Note: the PDK is modified. The flow below ran on IHP SG13G2 with a modified .lib file, in which the cells' delays, pin capacitances and power were randomly rescaled. The results are therefore not those of the original IHP SG13G2. The other PDK files (.lef, .gds, wire RC) are unchanged.

$ cat src/rtl/demux4_stream.sv
// demux4_stream: one input stream steered by sel to four channels,
// each with a one-entry holding register and a drain counter.
module demux4_stream #(
   parameter int WIDTH = 4,
   parameter int CNT_W = 8
) (
   input  logic               clk,
   input  logic               rst,
   input  logic               in_valid,
   output logic               in_ready,
   input  logic [1:0]         sel,
   input  logic [WIDTH-1:0]   in_data,
   output logic [WIDTH-1:0]   out_a,
   output logic [WIDTH-1:0]   out_b,
   output logic [WIDTH-1:0]   out_c,
   output logic [WIDTH-1:0]   out_d,
   output logic [3:0]         out_valid,
   input  logic [3:0]         out_ready,
   output logic [4*CNT_W-1:0] cnt
);

   logic [3:0]       valid_q;
   logic [3:0]       valid_d;
   logic [WIDTH-1:0] data_q [4];
   logic [WIDTH-1:0] data_d [4];
   logic [CNT_W-1:0] cnt_q [4];
   logic [CNT_W-1:0] cnt_d [4];

   logic [3:0] sel_oh;
   logic       accept;
   logic [3:0] acc_k;
   logic [3:0] drain_k;

   // one-hot decode of the destination channel
   always_comb begin
      sel_oh = 4'b0000;
      unique case (sel)
         2'd0: sel_oh = 4'b0001;
         2'd1: sel_oh = 4'b0010;
         2'd2: sel_oh = 4'b0100;
         2'd3: sel_oh = 4'b1000;
      endcase
   end

   // addressed slot is free, or frees up this cycle
   always_comb begin
      in_ready = !rst && (!valid_q[sel] || out_ready[sel]);
   end

   // per-channel accept/drain strobes
   always_comb begin
      accept  = in_valid && in_ready;
      acc_k   = accept ? sel_oh : 4'b0000;
      drain_k = valid_q & out_ready;
   end

   // next state: a held word survives only while stalled
   always_comb begin
      valid_d = acc_k | (valid_q & ~out_ready);
      for (int k = 0; k < 4; k++) begin
         data_d[k] = acc_k[k] ? in_data : data_q[k];
         cnt_d[k]  = drain_k[k] ? cnt_q[k] + CNT_W'(1) : cnt_q[k];
      end
   end

   // state registers; reset discards held words and counts
   always_ff @(posedge clk) begin
      if (rst) begin
         valid_q <= 4'b0000;
         for (int k = 0; k < 4; k++) begin
            data_q[k] <= '0;
            cnt_q[k]  <= '0;
         end
      end else begin
         valid_q <= valid_d;
         for (int k = 0; k < 4; k++) begin
            data_q[k] <= data_d[k];
            cnt_q[k]  <= cnt_d[k];
         end
      end
   end

   // outputs come straight from the holding registers
   always_comb begin
      out_valid = valid_q;
      out_a     = data_q[0];
      out_b     = data_q[1];
      out_c     = data_q[2];
      out_d     = data_q[3];
   end

   for (genvar g = 0; g < 4; g++) begin : g_cnt
      assign cnt[g*CNT_W +: CNT_W] = cnt_q[g];
   end

endmodule

$ cat config.mk
export PLATFORM = ihp-sg13g2
export DESIGN_NAME = demux4_stream
export DESIGN_NICKNAME = d
export VERILOG_FILES = /design/src/rtl/demux4_stream.sv
export SDC_FILE = /design/constraint.sdc
export NUM_CORES = 1
export LEC_CHECK = 0
export ABC_AREA = 1
export BUFFER_PORTS_ARGS = -buffer_cell sg13g2_buf_2
export CORE_ASPECT_RATIO = 0.8
export CORE_MARGIN = 20
export CORE_UTILIZATION = 40
export DETAILED_ROUTE_END_ITERATION = 8
export LIB_FILES = /design/modified/sg13g2_stdcell_typ_1p20V_25C.lib
export PLACE_DENSITY_LB_ADDON = 0.12
export SLEW_MARGIN = 20
export SYNTH_ARGS = -nofsm -noshare
export SYNTH_HDL_FRONTEND = slang
export SYNTH_SLANG_ARGS = --single-unit
$ cat constraint.sdc
create_clock -name clk -period 1.35 [get_ports clk]
set_input_delay 0.135 -clock clk [delete_from_list [all_inputs] [get_ports clk]]
set_output_delay 0.135 -clock clk [all_outputs]
set_load 0.005 [all_outputs]
$ cat ihp-sg13g2_excerpts/config.mk
# Some lines of ihp-sg13g2/config.mk
# The design's config.mk overrides what is set with ?=.
export DONT_USE_CELLS += \
sg13g2_lgcp_1 \
sg13g2_sighold \
sg13g2_slgcp_1 \
sg13g2_dfrbp_2
export MIN_ROUTING_LAYER    ?= Metal2
export MAX_ROUTING_LAYER    ?= Metal5
$ cat ihp-sg13g2_excerpts/tech.lef
# Some lines of ihp-sg13g2/lef/sg13g2_tech.lef
LAYER Metal1
  TYPE ROUTING ;
  DIRECTION HORIZONTAL ;
  PITCH 0.42 ;
  WIDTH 0.16 ;
END Metal1
LAYER Metal2
  TYPE ROUTING ;
  DIRECTION VERTICAL ;
  PITCH 0.48 ;
  WIDTH 0.20 ;
END Metal2
LAYER Metal3
  TYPE ROUTING ;
  DIRECTION HORIZONTAL ;
  PITCH 0.42 ;
  WIDTH 0.20 ;
END Metal3
LAYER Metal4
  TYPE ROUTING ;
  DIRECTION VERTICAL ;
  PITCH 0.48 ;
  WIDTH 0.20 ;
END Metal4
LAYER Metal5
  TYPE ROUTING ;
  DIRECTION HORIZONTAL ;
  PITCH 0.42 ;
  WIDTH 0.20 ;
END Metal5
# Some lines of ihp-sg13g2/lef/sg13g2_stdcell.lef
SITE CoreSite
  CLASS CORE ;
  SIZE 0.48 BY 3.78 ;
END CoreSite
$ cat ihp-sg13g2_excerpts/setRC.tcl
# Some lines of ihp-sg13g2/setRC.tcl
# Resistance in kohm and capacitance in pF, per um of wire. Final timing uses extracted values instead.
set_layer_rc -layer Metal2 -resistance 2.53519E-03 -capacitance 1.69121E-04
set_layer_rc -layer Metal3 -resistance 1.54329E-03 -capacitance 1.82832E-04
set_layer_rc -layer Metal4 -resistance 6.31424E-04 -capacitance 1.66454E-04
set_layer_rc -layer Metal5 -resistance 6.84051E-04 -capacitance 8.57431E-05
set_wire_rc -signal -resistance 2.07259E-03 -capacitance 1.73072E-04
set_wire_rc -clock -resistance 2.48603E-03 -capacitance 1.44812E-04
$ cat ihp-sg13g2_excerpts/modified/cells.lib
/* Modified .lib (not the original IHP SG13G2 values) */
/* Excerpt of the modified library that the flow read. It holds, for a selection of cell families,
   the type with the most instances after synthesis of the first run. Some cells of the worst setup
   path after layout of the first run are included. Delay tables are given for some arcs of that
   path, cut to the rows and columns near its slews and loads. Further tables are examples, with
   their first few index points only. Other cells, attributes and tables are omitted. */
/* /design/modified/sg13g2_stdcell_typ_1p20V_25C.lib (modified) */
library (sg13g2_stdcell_typ_1p20V_25C) {
  delay_model : table_lookup;
  capacitive_load_unit (1,pf);
  leakage_power_unit : "1pW";
  time_unit : "1ns";
  voltage_unit : "1V";
  nom_voltage : 1.2;
  power_lut_template (POWER_7x7ds1) {
    variable_1 : input_transition_time;
    variable_2 : total_output_net_capacitance;
  }
  lu_table_template (TIMING_DELAY_7x7ds1) {
    variable_1 : input_net_transition;
    variable_2 : total_output_net_capacitance;
  }
  power_lut_template (passive_POWER_7x1ds1) {
    variable_1 : input_transition_time;
  }
  cell (sg13g2_buf_2) {
    area : 9.072;
    cell_leakage_power : 286.841;
    pin (X) {
      direction : "output";
      function : "A";
      timing () {
        related_pin : "A";
        timing_sense : positive_unate;
        timing_type : combinational;
        cell_fall (TIMING_DELAY_7x7ds1) {
          index_1 ("0.0186, 0.0966");
          index_2 ("0.001, 0.0468, 0.078");
          values ( \
            "0.080583, 0.16179, 0.208172", \
            "0.128474, 0.211397, 0.257891" \
          );
        }
      }
    }
    pin (A) {
      direction : "input";
      capacitance : 0.00264545;
      rise_capacitance : 0.00268963;
      fall_capacitance : 0.00260128;
    }
  }
  cell (sg13g2_dfrbpq_1) {
    area : 48.9888;
    cell_leakage_power : 694.302;
    pin (Q) {
      direction : "output";
      function : "IQ";
      timing () {
        related_pin : "CLK";
        timing_sense : non_unate;
        timing_type : rising_edge;
        cell_rise (TIMING_DELAY_7x7ds1) {
          index_1 ("0.0186, 0.0966, 0.174");
          index_2 ("0.001, 0.0234");
          values ( \
            "0.203206, 0.288023", \
            "0.252048, 0.337613", \
            "0.285418, 0.370825" \
          );
        }
      }
    }
    pin (CLK) {
      direction : "input";
      capacitance : 0.00202187;
      rise_capacitance : 0.00216763;
      fall_capacitance : 0.00185181;
      internal_power () {
        rise_power (passive_POWER_7x1ds1) {
          index_1 ("0.0186, 0.0966");
          values ( \
            "0.0079537, 0.00767556" \
          );
        }
      }
    }
    pin (D) {
      direction : "input";
      capacitance : 0.00103632;
      rise_capacitance : 0.00102896;
      fall_capacitance : 0.0010437;
    }
    pin (RESET_B) {
      direction : "input";
      capacitance : 0.00371326;
      rise_capacitance : 0.00372051;
      fall_capacitance : 0.00370722;
    }
    ff (IQ,IQN) {
      clear : "RESET_B'";
      clocked_on : "CLK";
      next_state : "D";
    }
  }
  cell (sg13g2_inv_1) {
    area : 5.4432;
    cell_leakage_power : 90.0946;
    pin (Y) {
      direction : "output";
      function : "!(A)";
      timing () {
        related_pin : "A";
        timing_sense : negative_unate;
        timing_type : combinational;
        cell_fall (TIMING_DELAY_7x7ds1) {
          index_1 ("0.0186, 0.0966");
          index_2 ("0.001, 0.0234");
          values ( \
            "0.0230652, 0.0836919", \
            "0.0460337, 0.136706" \
          );
        }
      }
      internal_power () {
        related_pin : "A";
        rise_power (POWER_7x7ds1) {
          index_1 ("0.0186, 0.0966, 0.174");
          index_2 ("0.001, 0.0234, 0.039");
          values ( \
            "0.00136653, 0.00175728, 0.0017519", \
            "0.00136613, 0.00153977, 0.00160876", \
            "0.00153126, 0.00148964, 0.00153131" \
          );
        }
      }
    }
    pin (A) {
      direction : "input";
      capacitance : 0.00206456;
      rise_capacitance : 0.00210182;
      fall_capacitance : 0.00202731;
    }
  }
  cell (sg13g2_inv_2) {
    area : 7.2576;
    pin (Y) {
      direction : "output";
      function : "!(A)";
      timing () {
        related_pin : "A";
        timing_sense : negative_unate;
        timing_type : combinational;
        cell_rise (TIMING_DELAY_7x7ds1) {
          index_1 ("0.0186, 0.0966");
          index_2 ("0.001, 0.0468");
          values ( \
            "0.0207429, 0.0977904", \
            "0.0390497, 0.146991" \
          );
        }
      }
    }
    pin (A) {
      direction : "input";
      capacitance : 0.00408591;
      rise_capacitance : 0.00415901;
      fall_capacitance : 0.00401281;
    }
  }
  cell (sg13g2_nand2_1) {
    area : 7.2576;
    pin (Y) {
      direction : "output";
      function : "!(A*B)";
      timing () {
        related_pin : "A";
        timing_sense : negative_unate;
        timing_type : combinational;
        cell_rise (TIMING_DELAY_7x7ds1) {
          index_1 ("0.0186, 0.0966");
          index_2 ("0.001, 0.0234");
          values ( \
            "0.0195375, 0.0746999", \
            "0.0375868, 0.111381" \
          );
        }
      }
    }
    pin (A) {
      direction : "input";
      capacitance : 0.00204901;
      rise_capacitance : 0.00207862;
      fall_capacitance : 0.0020194;
    }
    pin (B) {
      direction : "input";
      capacitance : 0.00211447;
      rise_capacitance : 0.00219818;
      fall_capacitance : 0.00203074;
    }
  }
  cell (sg13g2_nand2_2) {
    area : 10.8864;
    pin (Y) {
      direction : "output";
      function : "!(A*B)";
      timing () {
        related_pin : "B";
        timing_sense : negative_unate;
        timing_type : combinational;
        cell_rise (TIMING_DELAY_7x7ds1) {
          index_1 ("0.0186, 0.0966");
          index_2 ("0.001, 0.0468");
          values ( \
            "0.0211669, 0.0776792", \
            "0.0419445, 0.114813" \
          );
        }
      }
    }
    pin (A) {
      direction : "input";
      capacitance : 0.00397005;
      rise_capacitance : 0.0040358;
      fall_capacitance : 0.00390431;
    }
    pin (B) {
      direction : "input";
      capacitance : 0.00405632;
      rise_capacitance : 0.00422614;
      fall_capacitance : 0.0038865;
    }
  }
  cell (sg13g2_nand2b_1) {
    area : 9.072;
    pin (Y) {
      direction : "output";
      function : "!(!A_N*B)";
      timing () {
        related_pin : "B";
        timing_sense : negative_unate;
        timing_type : combinational;
        cell_fall (TIMING_DELAY_7x7ds1) {
          index_1 ("0.0186, 0.0966");
          index_2 ("0.001, 0.0234");
          values ( \
            "0.0325556, 0.113955", \
            "0.0526054, 0.144451" \
          );
        }
      }
    }
    pin (A_N) {
      direction : "input";
      capacitance : 0.00159195;
      rise_capacitance : 0.00161319;
      fall_capacitance : 0.0015707;
    }
    pin (B) {
      direction : "input";
      capacitance : 0.00214801;
      rise_capacitance : 0.00223203;
      fall_capacitance : 0.002064;
    }
  }
  cell (sg13g2_nand3_1) {
    area : 9.072;
    cell_leakage_power : 202.269;
    pin (Y) {
      direction : "output";
      function : "!(A*B*C)";
      internal_power () {
        related_pin : "C";
        rise_power (POWER_7x7ds1) {
          index_1 ("0.0186, 0.0966");
          index_2 ("0.001, 0.0234, 0.039");
          values ( \
            "0.00244479, 0.00245718, 0.002416", \
            "0.00222409, 0.00234627, 0.00234024" \
          );
        }
      }
    }
    pin (A) {
      direction : "input";
      capacitance : 0.00204464;
      rise_capacitance : 0.00207018;
      fall_capacitance : 0.0020191;
    }
    pin (B) {
      direction : "input";
      capacitance : 0.00213674;
      rise_capacitance : 0.00221159;
      fall_capacitance : 0.00206189;
    }
    pin (C) {
      direction : "input";
      capacitance : 0.00211521;
      rise_capacitance : 0.00220118;
      fall_capacitance : 0.00202924;
    }
  }
  cell (sg13g2_tiehi) {
    area : 7.2576;
    cell_leakage_power : 79.5506;
    pin (L_HI) {
      direction : "output";
      function : "1";
    }
  }
}
The following results are with the modified .lib, not the original.
; ---- Cells and area after synthesis of the first run, for the excerpt's cell types
[synth_cells_by_type]
columns = cell, n, area_um2
row1 = nand3_1, 77, 698.5
row2 = inv_1, 60, 326.6
row3 = dfrbpq_1, 52, 2547.4
row4 = nand2b_1, 51, 462.7
row5 = nand2_1, 31, 225.0
row6 = inv_2, 17, 123.4
row7 = nand2_2, 12, 130.6
row8 = buf_2, 4, 36.3
row9 = tiehi, 1, 7.3
row10 = other types (3), 20, 255.8
row11 = total, 325, 4813.6

; ---- Slew, load and delay along the final worst setup path of the first run
; With extracted wires. A load is pins plus wire; the timer also models wire resistance, so a delay can differ from the table's value at that load.
[layout_path_start]
kind = flip-flop to output port
launch_clock_arrival_ns = 0.3140
[layout_arcs]
columns = cell, arc, edge_in_out, wire_delay_in_ns, in_slew_ns, fanout, load_cap_pF, arc_delay_ns
row1 = dfrbpq_1, CLK->Q, rise->rise, 0.0000, 0.0575, 3, 0.0093, 0.2591
row2 = nand2b_1, B->Y, rise->fall, 0.0001, 0.0616, 2, 0.0138, 0.0934
row3 = nand2_2, B->Y, fall->rise, 0.0004, 0.0805, 1, 0.0052, 0.0440
row4 = nand2_2, A->Y, rise->fall, 0.0000, 0.0307, 1, 0.0047, 0.0339
row5 = inv_2, A->Y, fall->rise, 0.0000, 0.0245, 1, 0.0045, 0.0281
row6 = nand2_2, A->Y, rise->fall, 0.0000, 0.0203, 6, 0.0192, 0.0589
row7 = nand2_1, A->Y, fall->rise, 0.0001, 0.0573, 1, 0.0050, 0.0401
row8 = inv_1, A->Y, rise->fall, 0.0000, 0.0349, 1, 0.0079, 0.0484
row9 = buf_2, A->X, fall->fall, 0.0001, 0.0376, 1, 0.0077, 0.1041
[layout_path_end]
t_arrival_ns = 1.0249
required_ns = 1.2150
path_slack_ns = 0.1901

The following results are with the modified .lib, not the original.
==> impl_metrics.xml, run 1 <==
<?xml version="1.0" encoding="UTF-8"?>
<metrics>
  <group name="outcome">
    <metric name="status" unit="">complete, no violations</metric>
  </group>
  <group name="worst_setup_path">
    <metric name="start_kind" unit="">register</metric>
    <metric name="required_worst_endpoint" unit="ns">1.22</metric>
    <metric name="setup.worst_path.class" unit="">register to primary output</metric>
    <metric name="crit_fanout" unit="">6</metric>
    <metric name="timing.critical_path.to_type" unit="">primary output</metric>
    <metric name="worst_ep_arrival_time" unit="ns">1.02</metric>
  </group>
  <group name="route">
    <metric name="antenna_violating_nets_post_route" unit="">0</metric>
    <metric name="detailed_route_wire_length" unit="um">8349</metric>
    <metric name="drc" unit="">0</metric>
    <metric name="routed_via_density" unit="">4.718</metric>
    <metric name="wire_per_inst" unit="um">18.23</metric>
    <metric name="first_iter_violations" unit="">112</metric>
    <metric name="vias" unit="">2161</metric>
    <metric name="detail_route.first_pass.iterations" unit="">6</metric>
  </group>
  <group name="floorplan">
    <metric name="die_height" unit="um">138.1</metric>
    <metric name="fp.dieArea" unit="um2">22460</metric>
    <metric name="floorplan.io_pins" unit="">66</metric>
    <metric name="placementRows" unit="">25</metric>
    <metric name="std_cell_core_area" unit="um2">11570</metric>
    <metric name="nWellTaps" unit="">0</metric>
    <metric name="start_util" unit="%">41.62</metric>
    <metric name="fp.dieW" unit="um">162.6</metric>
  </group>
  <group name="sta">
    <metric name="measured_slew_at_the_worst_slew_check_pin" unit="ns">0.2266</metric>
    <metric name="max_clock_freq" unit="MHz">862.1</metric>
    <metric name="maxSlewViolCount" unit="">0</metric>
    <metric name="setup_viol" unit="">0</metric>
    <metric name="finalSetupTns" unit="ns">0</metric>
    <metric name="finalClockSkew" unit="ns">0.007678</metric>
    <metric name="post-route-min-period" unit="ns">1.160</metric>
    <metric name="finalCritPeriodShare" unit="%">85.92</metric>
    <metric name="drv_fanout" unit="">0</metric>
    <metric name="worst_slew_margin_rel" unit="%">90.96</metric>
    <metric name="hold_viol_final" unit="">0</metric>
    <metric name="grt_setup_unrepaired" unit="">no</metric>
    <metric name="finalHoldWorstSlack" unit="ns">0.06744</metric>
  </group>
  <group name="clock_tree">
    <metric name="clock_tree.htree_level_count" unit="">3</metric>
    <metric name="cts_tree" unit="">built</metric>
    <metric name="clk_pin_slew_worst_paths" unit="ns">0.06</metric>
    <metric name="root_buffer" unit="">buf_4</metric>
    <metric name="ctsResizeCount" unit="">0</metric>
    <metric name="cts.sink_count" unit="">52</metric>
    <metric name="tritoncts.num_buffers" unit="">9</metric>
    <metric name="cts_setup_buffers" unit="">0</metric>
    <metric name="hold_buffers" unit="">0</metric>
    <metric name="max-clock-path-buffers" unit="">2</metric>
    <metric name="clk-insertion-delay-late" unit="ns">0.32</metric>
  </group>
  <group name="layout">
    <metric name="design_area" unit="um2">5899</metric>
    <metric name="drive_above_1_share" unit="%">24.02</metric>
    <metric name="layout_commonest_cell" unit="">nand3_1</metric>
    <metric name="postLayoutCoreUtil" unit="%">51.00</metric>
    <metric name="most-common-layout-cells" unit="">nand3_1 (77), buf_2 (65), inv_1 (64)</metric>
    <metric name="synthToLayoutAreaGrowth" unit="%">22.54</metric>
    <metric name="diodes" unit="">0</metric>
    <metric name="num-nets-final" unit="">469</metric>
    <metric name="layout.cells.non_filler" unit="">458</metric>
  </group>
  <group name="grt">
    <metric name="grt_start_max_net_pins" unit="">9</metric>
    <metric name="grt_busiest_layer" unit="">Metal2</metric>
    <metric name="global_route.usage.total" unit="%">5.228</metric>
    <metric name="grt_pass1_vias" unit="">2247</metric>
    <metric name="grt_pass1_wl" unit="um">13310</metric>
    <metric name="use_metal3" unit="%">8.704</metric>
    <metric name="grt.overflow.total" unit="">0</metric>
    <metric name="globalRoutemetal2Util" unit="%">12.63</metric>
    <metric name="metal4_usage" unit="%">0</metric>
    <metric name="number_of_antenna_violations_at_the_first_check_in_global_routing" unit="">0</metric>
  </group>
  <group name="placement">
    <metric name="hpwlAfterDp" unit="um">6707</metric>
    <metric name="placement.io_buffers" unit="">65</metric>
    <metric name="area_of_placed_instances" unit="um2">5746</metric>
    <metric name="gp_congestion" unit="">0.4913</metric>
    <metric name="placed_cells_incl_taps" unit="">445</metric>
  </group>
  <group name="logic_synthesis">
    <metric name="mappedNetlistArea" unit="um2">4814</metric>
    <metric name="post_synth.cell_area_avg" unit="um2">14.81</metric>
    <metric name="synth_warnings" unit="">1</metric>
    <metric name="synth_cell_types" unit="">12</metric>
    <metric name="ys_ff_latch" unit="">52</metric>
    <metric name="synth_sequential_area_ratio" unit="%">52.92</metric>
    <metric name="number_of_standard_cells_after_synthesis" unit="">325</metric>
  </group>
  <group name="power">
    <metric name="power_density" unit="nW/um2">353.1</metric>
    <metric name="p_leak" unit="uW">0.5321</metric>
    <metric name="worst_ir_drop_on_vdd" unit="V">0.003606</metric>
  </group>
  <group name="flow_run">
    <metric name="cap_viol_max_count" unit="">0</metric>
  </group>
  <group name="worst_hold_path">
    <metric name="hold_class" unit="">primary input to register</metric>
  </group>
</metrics>
==> layout make-up <==
class | instances | area (um2)
Fill cell | 715 | 5668
Sequential cell | 52 | 2547
Clock inverter | 4 | 21.77
Tie cell | 52 | 377.4
Multi-Input combinational cell | 181 | 1626
Inverter | 84 | 526.2
Timing Repair Buffer | 76 | 669.5
Clock buffer | 9 | 130.6
==> power breakdown <==
part,switching (uW),internal [uW]
clock network,290,174
logic,68.2,40.5
registers,5.25,1500
==> cells in the mapped netlist (all sizes together) <==
cell	count	area, um2
buf	7	107.0
dfrbpq	52	2547
inv	84	526.2
nand2	43	355.6
nand2b	51	462.7
nand3	77	698.5
nand4	10	108.9
tiehi	1	7.258
==> final timing paths <==
kind	startpoint	endpoint	slack (ns)	cells past startpoint
max	out_valid[0]	in_ready	0.19	8
min	out_ready[1]	cnt_q[1][0]	0.07	5
max reg2reg	out_valid[3]	cnt_q[3][7]	0.31	10
min reg2reg	data_q[3][0]	data_q[3][0]	0.41	3
==> logic make-up (layout without fill, tap and decap cells) <==
logic type,Yosys count,in the layout,synth area share (%)
AND/OR/NAND/NOR,181,181,33.77
buffers and inverters,91,173,13.15
flip-flops,52,52,52.92
other,1,52,0.1508
==> state kept, by name, indices dropped and copies added, names as in the netlist <==
name,cells
cnt_q,32
data_q,16
out_valid,4
==> critical path: stages (launching register included) <==
cell and delay (ns):
dfrbpq_1 0.26, nand2b_1 0.09, nand2_2 0.04, nand2_2 0.03, inv_2 0.03, nand2_2 0.06, nand2_1 0.04, inv_1 0.05
buf_2 0.10
==> per-stage QoR <==
stage	setup slack [ns]	power (uW)
floorplan	0.4644	1609
global placement	0.2539	1645
detailed placement	0.2598	1646
CTS	0.1513	2119
global route	0.06576	2188
finish	0.1901	2083
==> routing by layer <==
metal   part of all wire, %  wire length [um]  up-vias
Metal1                    -                 -     1254
Metal2                   52              4346      887
Metal3                   46              3872       20
Metal4                  1.6               130        0
Metal5                    0                 0        -
No activity file was read; power rests on OpenSTA's default activity.
==> run 2, diff against run 1 <==
--- a/config.mk
+++ b/config.mk
@@ -12,6 +12,7 @@
 export CORE_UTILIZATION = 40
 export DETAILED_ROUTE_END_ITERATION = 8
 export LIB_FILES = /design/modified/sg13g2_stdcell_typ_1p20V_25C.lib
+export MAX_ROUTING_LAYER = Metal4
 export PLACE_DENSITY_LB_ADDON = 0.12
 export SLEW_MARGIN = 20
 export SYNTH_ARGS = -nofsm -noshare
The following results are with the modified .lib, not the original.
==> run 2 against run 1 <==
Global-route usage rose by 2.0 points. Non-clock buffer count unchanged. Clock skew is 0.0017 ns lower. Clock power barely moved. Sequential share of layout area stayed put. Via count down 0.65%. Count of clock-buffer cells in the layout is the same. Power barely moved. Maximum frequency is essentially flat. Wire length rose by 0.25%. Final cell count unchanged. Critical path depth did not move. Critical endpoint unchanged. Largest power group unchanged. Highest routed layer unchanged.
==> impl_metrics.xml, run 2 (synthesis results as in run 1) <==
<?xml version="1.0" encoding="UTF-8"?>
<metrics>
  <group name="outcome">
    <metric name="status" unit="">complete, no violations</metric>
  </group>
  <group name="clock_tree">
    <metric name="root_buffer" unit="">buf_4</metric>
    <metric name="clk_pin_slew_worst_paths" unit="ns">0.06</metric>
    <metric name="cts.sink_count" unit="">52</metric>
    <metric name="ctsResizeCount" unit="">0</metric>
    <metric name="cts_setup_buffers" unit="">0</metric>
    <metric name="tritoncts.num_buffers" unit="">9</metric>
    <metric name="clk-insertion-delay-late" unit="ns">0.32</metric>
    <metric name="max-clock-path-buffers" unit="">2</metric>
    <metric name="cts_tree" unit="">built</metric>
    <metric name="clock_tree.htree_level_count" unit="">3</metric>
    <metric name="hold_buffers" unit="">0</metric>
  </group>
  <group name="floorplan">
    <metric name="die_height" unit="um">138.1</metric>
    <metric name="floorplan.io_pins" unit="">66</metric>
    <metric name="placementRows" unit="">25</metric>
    <metric name="fp.dieArea" unit="um2">22460</metric>
    <metric name="start_util" unit="%">41.62</metric>
    <metric name="fp.dieW" unit="um">162.6</metric>
    <metric name="std_cell_core_area" unit="um2">11570</metric>
    <metric name="nWellTaps" unit="">0</metric>
  </group>
  <group name="sta">
    <metric name="measured_slew_at_the_worst_slew_check_pin" unit="ns">0.2279</metric>
    <metric name="maxSlewViolCount" unit="">0</metric>
    <metric name="finalClockSkew" unit="ns">0.005947</metric>
    <metric name="drv_fanout" unit="">0</metric>
    <metric name="setup_viol" unit="">0</metric>
    <metric name="finalCritPeriodShare" unit="%">86.00</metric>
    <metric name="finalSetupTns" unit="ns">0</metric>
    <metric name="least_setup_slack_across_all_paths_after_layout" unit="ns">0.1890</metric>
    <metric name="hold_viol_final" unit="">0</metric>
    <metric name="max_clock_freq" unit="MHz">861.3</metric>
    <metric name="worst_slew_margin_rel" unit="%">90.91</metric>
    <metric name="post-route-min-period" unit="ns">1.161</metric>
    <metric name="grt_setup_unrepaired" unit="">no</metric>
  </group>
  <group name="route">
    <metric name="detail_route.first_pass.iterations" unit="">4</metric>
    <metric name="vias" unit="">2147</metric>
    <metric name="first_iter_violations" unit="">118</metric>
    <metric name="wire_per_inst" unit="um">18.28</metric>
    <metric name="antenna_violating_nets_post_route" unit="">0</metric>
    <metric name="routed_via_density" unit="">4.688</metric>
    <metric name="drc" unit="">0</metric>
    <metric name="detailed_route_wire_length" unit="um">8370</metric>
  </group>
  <group name="power">
    <metric name="p_leak" unit="uW">0.5321</metric>
    <metric name="power_density" unit="nW/um2">353.2</metric>
    <metric name="clock_power_share" unit="%">22.3</metric>
    <metric name="sw_frac_of_total" unit="%">17.47</metric>
    <metric name="power_switching" unit="uW">364.0</metric>
    <metric name="fin_total_pwr" unit="uW">2083</metric>
    <metric name="seq_power_share" unit="%">72.5</metric>
    <metric name="power.internal" unit="uW">1719</metric>
    <metric name="combinationalPowerShare" unit="%">5.2</metric>
    <metric name="worst_ir_drop_on_vdd" unit="V">0.003666</metric>
  </group>
  <group name="placement">
    <metric name="placed_cells_incl_taps" unit="">445</metric>
    <metric name="gp_congestion" unit="">0.6049</metric>
    <metric name="detailedPlace.worstSlack" unit="ns">0.2598</metric>
    <metric name="hpwlAfterDp" unit="um">6707</metric>
    <metric name="placement.io_buffers" unit="">65</metric>
    <metric name="area_of_placed_instances" unit="um2">5746</metric>
  </group>
  <group name="layout">
    <metric name="num-nets-final" unit="">469</metric>
    <metric name="registers.top_by_ff_count" unit="">cnt_q</metric>
    <metric name="area_taken_by_multi_input_logic_gates" unit="um2">1626</metric>
    <metric name="area_used_by_sequential_logic_in_the_layout" unit="um2">2547</metric>
    <metric name="diodes" unit="">0</metric>
    <metric name="largest_register_ff_count" unit="">32</metric>
    <metric name="drive_above_1_share" unit="%">24.02</metric>
    <metric name="synthToLayoutAreaGrowth" unit="%">22.54</metric>
    <metric name="design_area" unit="um2">5899</metric>
    <metric name="layout_commonest_cell" unit="">nand3_1</metric>
    <metric name="fillers" unit="">715</metric>
    <metric name="most-common-layout-cells" unit="">nand3_1 (77), buf_2 (65), inv_1 (64)</metric>
    <metric name="layout.cells.non_filler" unit="">458</metric>
  </group>
  <group name="worst_setup_path">
    <metric name="setup.worst_path.class" unit="">register to primary output</metric>
    <metric name="cpMaxStageDelayCell" unit="">dfrbpq_1</metric>
    <metric name="start_kind" unit="">register</metric>
    <metric name="required_worst_endpoint" unit="ns">1.22</metric>
    <metric name="timing.critical_path.to_type" unit="">primary output</metric>
    <metric name="crit_fanout" unit="">6</metric>
    <metric name="max_stage_delay" unit="ns">0.26</metric>
    <metric name="timing.critical_path.cells" unit="">nand2b_1, nand2_2, nand2_2, inv_2, nand2_2, nand2_1, inv_1, buf_2</metric>
    <metric name="cpMostUsedCell" unit="">nand2_2</metric>
    <metric name="worst_ep_arrival_time" unit="ns">1.03</metric>
  </group>
  <group name="grt">
    <metric name="grt.overflow.total" unit="">0</metric>
    <metric name="number_of_antenna_violations_at_the_first_check_in_global_routing" unit="">0</metric>
    <metric name="grt_pass1_vias" unit="">2271</metric>
    <metric name="global_route.usage.total" unit="%">7.231</metric>
    <metric name="grt_pass1_wl" unit="um">13310</metric>
    <metric name="grt_start_max_net_pins" unit="">9</metric>
  </group>
  <group name="worst_hold_path">
    <metric name="hold_class" unit="">primary input to register</metric>
  </group>
  <group name="flow_run">
    <metric name="cap_viol_max_count" unit="">0</metric>
  </group>
</metrics>
-- run 2: cell counts in the layout (fill, tap and decap cells not counted) --
Identical to the previous run, type by type.
-- run 2: worst paths after layout --
check                                  start           end  slack, ns  cells after the start
worst min-delay path            out_ready[1]   cnt_q[1][0]       0.06                      5
worst max-delay path            out_valid[0]      in_ready       0.19                      8
worst max register to register  out_valid[3]   cnt_q[3][7]       0.30                     10
worst min register to register  data_q[3][0]  data_q[3][0]       0.40                      3
-- run 2: per-layer routing --
layer   vias up  share of wire (%)  GRT usage (%)  wire [um]
Metal4        0               0.78              0         65
Metal1     1251                  -              -          -
Metal2      888                 53          12.39       4422
Metal3        8                 46          8.844       3882
Metal5        -                  0              -          0
-- run 2: critical path, delay by kind of cell, from the launching register on --
family                 cells  cell delay, ns
buffers and inverters      3            0.18
DFF                        1            0.26
and+or+nand+nor            5            0.26
-- run 2: stage by stage --
stage / util [%] / hold WS, ns
global placement: 49.68 / 0.3820
detailed placement: 49.68 / 0.3850
floorplan: - / 0.2956
CTS: 51.00 / 0.04772
global route: 51.00 / 0.04369
finish: 51.00 / 0.06279
-- run 2: area by class of cell --
| cell class | instances | area share (%) |
|---|---|---|
| clock buffer | 9 | 2.215 |
| timing repair buffer | 76 | 11.35 |
| inverter | 84 | 8.920 |
| tie | 52 | 6.398 |
| clock inverter | 4 | 0.3691 |
| sequential | 52 | 43.19 |
| multi-input combinational | 181 | 27.56 |
-- run 2: power groups by stage --
stage	registers, uW	logic (uW)	clock network [uW]
after floorplan	1540	73.3	0
after global placement	1540	108	0
after detailed placement	1540	108	0
after CTS	1510	109	501
after global routing	1510	128	551
final	1510	109	464
==> run 3, diff against run 2 <==
==> constraint.sdc (replaced) <==
create_clock -name clk -period 1.35 [get_ports clk]
set_input_delay 0.135 -clock clk [delete_from_list [all_inputs] [get_ports clk]]
set_output_delay 0.135 -clock clk [all_outputs]
set_load 0.1 [all_outputs]
The following results are with the modified .lib, not the original.
==> run 3 against run 2 <==
Combinational power rose by 68%. Sequential power is essentially flat. Global-route usage grew 0.092 points. Via count down 2.2%. Design area rose by 0.89%. Worst setup slack worse by 0.045 ns. Register-to-register slack about the same. Final cell count increased by 0.22%. First-iteration DRC count fell by 38%.
==> impl_metrics.xml, run 3 (synthesis results as in run 1) <==
<?xml version="1.0" encoding="UTF-8"?>
<metrics>
  <group name="placement">
    <metric name="placed_cells_incl_taps" unit="">446</metric>
    <metric name="gp_congestion" unit="">0.6051</metric>
    <metric name="hpwlAfterDp" unit="um">6843</metric>
    <metric name="placement.io_buffers" unit="">65</metric>
  </group>
  <group name="clock_tree">
    <metric name="cts_setup_buffers" unit="">0</metric>
    <metric name="root_buffer" unit="">buf_4</metric>
    <metric name="clk-insertion-delay-late" unit="ns">0.32</metric>
    <metric name="max-clock-path-buffers" unit="">2</metric>
    <metric name="clock_tree.htree_level_count" unit="">3</metric>
    <metric name="tritoncts.num_buffers" unit="">9</metric>
    <metric name="cts_tree" unit="">built</metric>
    <metric name="clk_pin_slew_worst_paths" unit="ns">0.06</metric>
    <metric name="cts.sink_count" unit="">52</metric>
  </group>
  <group name="floorplan">
    <metric name="std_cell_core_area" unit="um2">11570</metric>
    <metric name="fp.dieArea" unit="um2">22460</metric>
    <metric name="start_util" unit="%">41.62</metric>
    <metric name="placementRows" unit="">25</metric>
    <metric name="die_height" unit="um">138.1</metric>
    <metric name="fp.dieW" unit="um">162.6</metric>
    <metric name="floorplan.io_pins" unit="">66</metric>
    <metric name="nWellTaps" unit="">0</metric>
  </group>
  <group name="layout">
    <metric name="num-nets-final" unit="">470</metric>
    <metric name="most-common-layout-cells" unit="">nand3_1 (77), buf_2 (65), inv_1 (63)</metric>
    <metric name="layout_commonest_cell" unit="">nand3_1</metric>
    <metric name="synthToLayoutAreaGrowth" unit="%">23.63</metric>
    <metric name="registers.top_by_ff_count" unit="">cnt_q</metric>
    <metric name="area_used_by_sequential_logic_in_the_layout" unit="um2">2553</metric>
    <metric name="area_taken_by_multi_input_logic_gates" unit="um2">1626</metric>
    <metric name="drive_above_1_share" unit="%">25.05</metric>
    <metric name="diodes" unit="">0</metric>
    <metric name="layout.cells.non_filler" unit="">459</metric>
    <metric name="postLayoutCoreUtil" unit="%">51.45</metric>
    <metric name="largest_register_ff_count" unit="">32</metric>
    <metric name="fillers" unit="">707</metric>
  </group>
  <group name="worst_hold_path">
    <metric name="hold_class" unit="">primary input to register</metric>
    <metric name="worst_hold_startpoint" unit="">rst</metric>
    <metric name="min_delay_path_depth" unit="">4</metric>
    <metric name="hold-path-endpoint" unit="">data_q[0][1]</metric>
  </group>
  <group name="worst_setup_path">
    <metric name="start_kind" unit="">register</metric>
    <metric name="crit_fanout" unit="">6</metric>
    <metric name="setup.worst_path.class" unit="">register to primary output</metric>
    <metric name="r2r_start" unit="">out_valid[0]</metric>
    <metric name="regToRegSetupSlack" unit="ns">0.29</metric>
    <metric name="worst_ep_arrival_time" unit="ns">1.07</metric>
    <metric name="rr_worst_depth" unit="">11</metric>
    <metric name="terminus_of_the_critical_flop_to_flop_path" unit="">data_q[1][3]</metric>
    <metric name="timing.critical_path.to_type" unit="">primary output</metric>
    <metric name="required_worst_endpoint" unit="ns">1.22</metric>
  </group>
  <group name="sta">
    <metric name="setup_viol" unit="">0</metric>
    <metric name="hold_viol_final" unit="">0</metric>
    <metric name="maxSlewViolCount" unit="">0</metric>
    <metric name="worst_slew_margin_rel" unit="%">88.09</metric>
    <metric name="max_clock_freq" unit="MHz">829.0</metric>
    <metric name="finalSetupTns" unit="ns">0</metric>
    <metric name="measured_slew_at_the_worst_slew_check_pin" unit="ns">0.2987</metric>
    <metric name="grt_setup_unrepaired" unit="">no</metric>
    <metric name="post-route-min-period" unit="ns">1.206</metric>
    <metric name="finalCritPeriodShare" unit="%">89.35</metric>
    <metric name="drv_fanout" unit="">0</metric>
    <metric name="finalClockSkew" unit="ns">0.006424</metric>
  </group>
  <group name="power">
    <metric name="power_density" unit="nW/um2">362.2</metric>
    <metric name="fin_total_pwr" unit="uW">2155</metric>
    <metric name="worst_ir_drop_on_vdd" unit="V">0.004933</metric>
    <metric name="p_leak" unit="uW">0.5354</metric>
  </group>
  <group name="route">
    <metric name="drc" unit="">0</metric>
    <metric name="vias" unit="">2099</metric>
    <metric name="first_iter_violations" unit="">73</metric>
    <metric name="metal4RoutedLength" unit="um">0</metric>
    <metric name="metal3_length" unit="um">3898</metric>
    <metric name="detail_route.first_pass.iterations" unit="">4</metric>
    <metric name="routed_via_density" unit="">4.573</metric>
    <metric name="antenna_violating_nets_post_route" unit="">0</metric>
    <metric name="detailed_route_wire_length" unit="um">8358</metric>
    <metric name="wire_per_inst" unit="um">18.21</metric>
    <metric name="drt-metal2-wl" unit="um">4459</metric>
  </group>
  <group name="grt">
    <metric name="grt_pass1_vias" unit="">2268</metric>
    <metric name="grt_start_max_net_pins" unit="">9</metric>
    <metric name="grt.overflow.total" unit="">0</metric>
    <metric name="grt_pass1_wl" unit="um">13530</metric>
    <metric name="global_route.usage.total" unit="%">7.323</metric>
    <metric name="number_of_antenna_violations_at_the_first_check_in_global_routing" unit="">0</metric>
  </group>
  <group name="outcome">
    <metric name="status" unit="">complete, no violations</metric>
  </group>
  <group name="flow_run">
    <metric name="cap_viol_max_count" unit="">0</metric>
  </group>
</metrics>
==> run 3: what timing repair did <==
action / CTS / global route
endpoints found under the setup margin: 0 / 1
resized for setup: 0 / 2
hold buffers: 0 / 0
==> run 3: per-stage QoR <==
step / setup WS [ns] / instance area (um2) / hold slack, ns
CTS: 0.05061 / 5948 / 0.04415
finish: 0.1438 / 5951 / 0.05734
floorplan: 0.004222 / 5187 / 0.2956
global route: 0.01628 / 5951 / 0.03369
detailed placement: 0.2385 / 5795 / 0.3855
global placement: 0.2705 / 5795 / 0.3843
==> run 3: worst max-delay path by stage <==
| stage | startpoint | end | slack [ns] |
|---|---|---|---|
| finish | out_valid[0] | in_ready | 0.14 |
| global route | out_valid[0] | in_ready | 0.02 |
| CTS | out_valid[0] | in_ready | 0.05 |
| detailed placement | sel[0] | data_q[3][2] | 0.24 |
| global placement | rst | cnt_q[3][3] | 0.27 |
| floorplan | cnt_q[0][1] | cnt_q[0][7] | 0.004 |
==> run 3: cell type report <==
type                    instances  area share, %
inverters                      84          8.872
repair buffers                 77          12.01
multi-input cells             181          27.32
clock inverters                 4         0.3659
flip-flops and latches         52          42.90
tie cells                      52          6.341
clock buffers                   9          2.195
==> run 3: where the power goes <==
part	switching, uW	internal [uW]	total, uW
Clock	287	174	460
Sequential	5.72	1510	1510
Combinational	137	46.6	183
Total	429	1730	2160
==> run 3: worst max-delay path, cell delays in order, from the launching register on <==
cell	delay (ns)
dfrbpq_2	0.26
nand2b_1	0.09
nand2_2	0.05
nand2_2	0.04
inv_2	0.03
nand2_2	0.06
nand2_1	0.04
inv_2	0.06
buf_16	0.13
==> run 3: per-layer routing <==
metal | share of wire, % | global-route usage [%]
Metal5 | 0 | -
Metal4 | 0 | 0
Metal3 | 47 | 9.000
Metal2 | 53 | 12.49
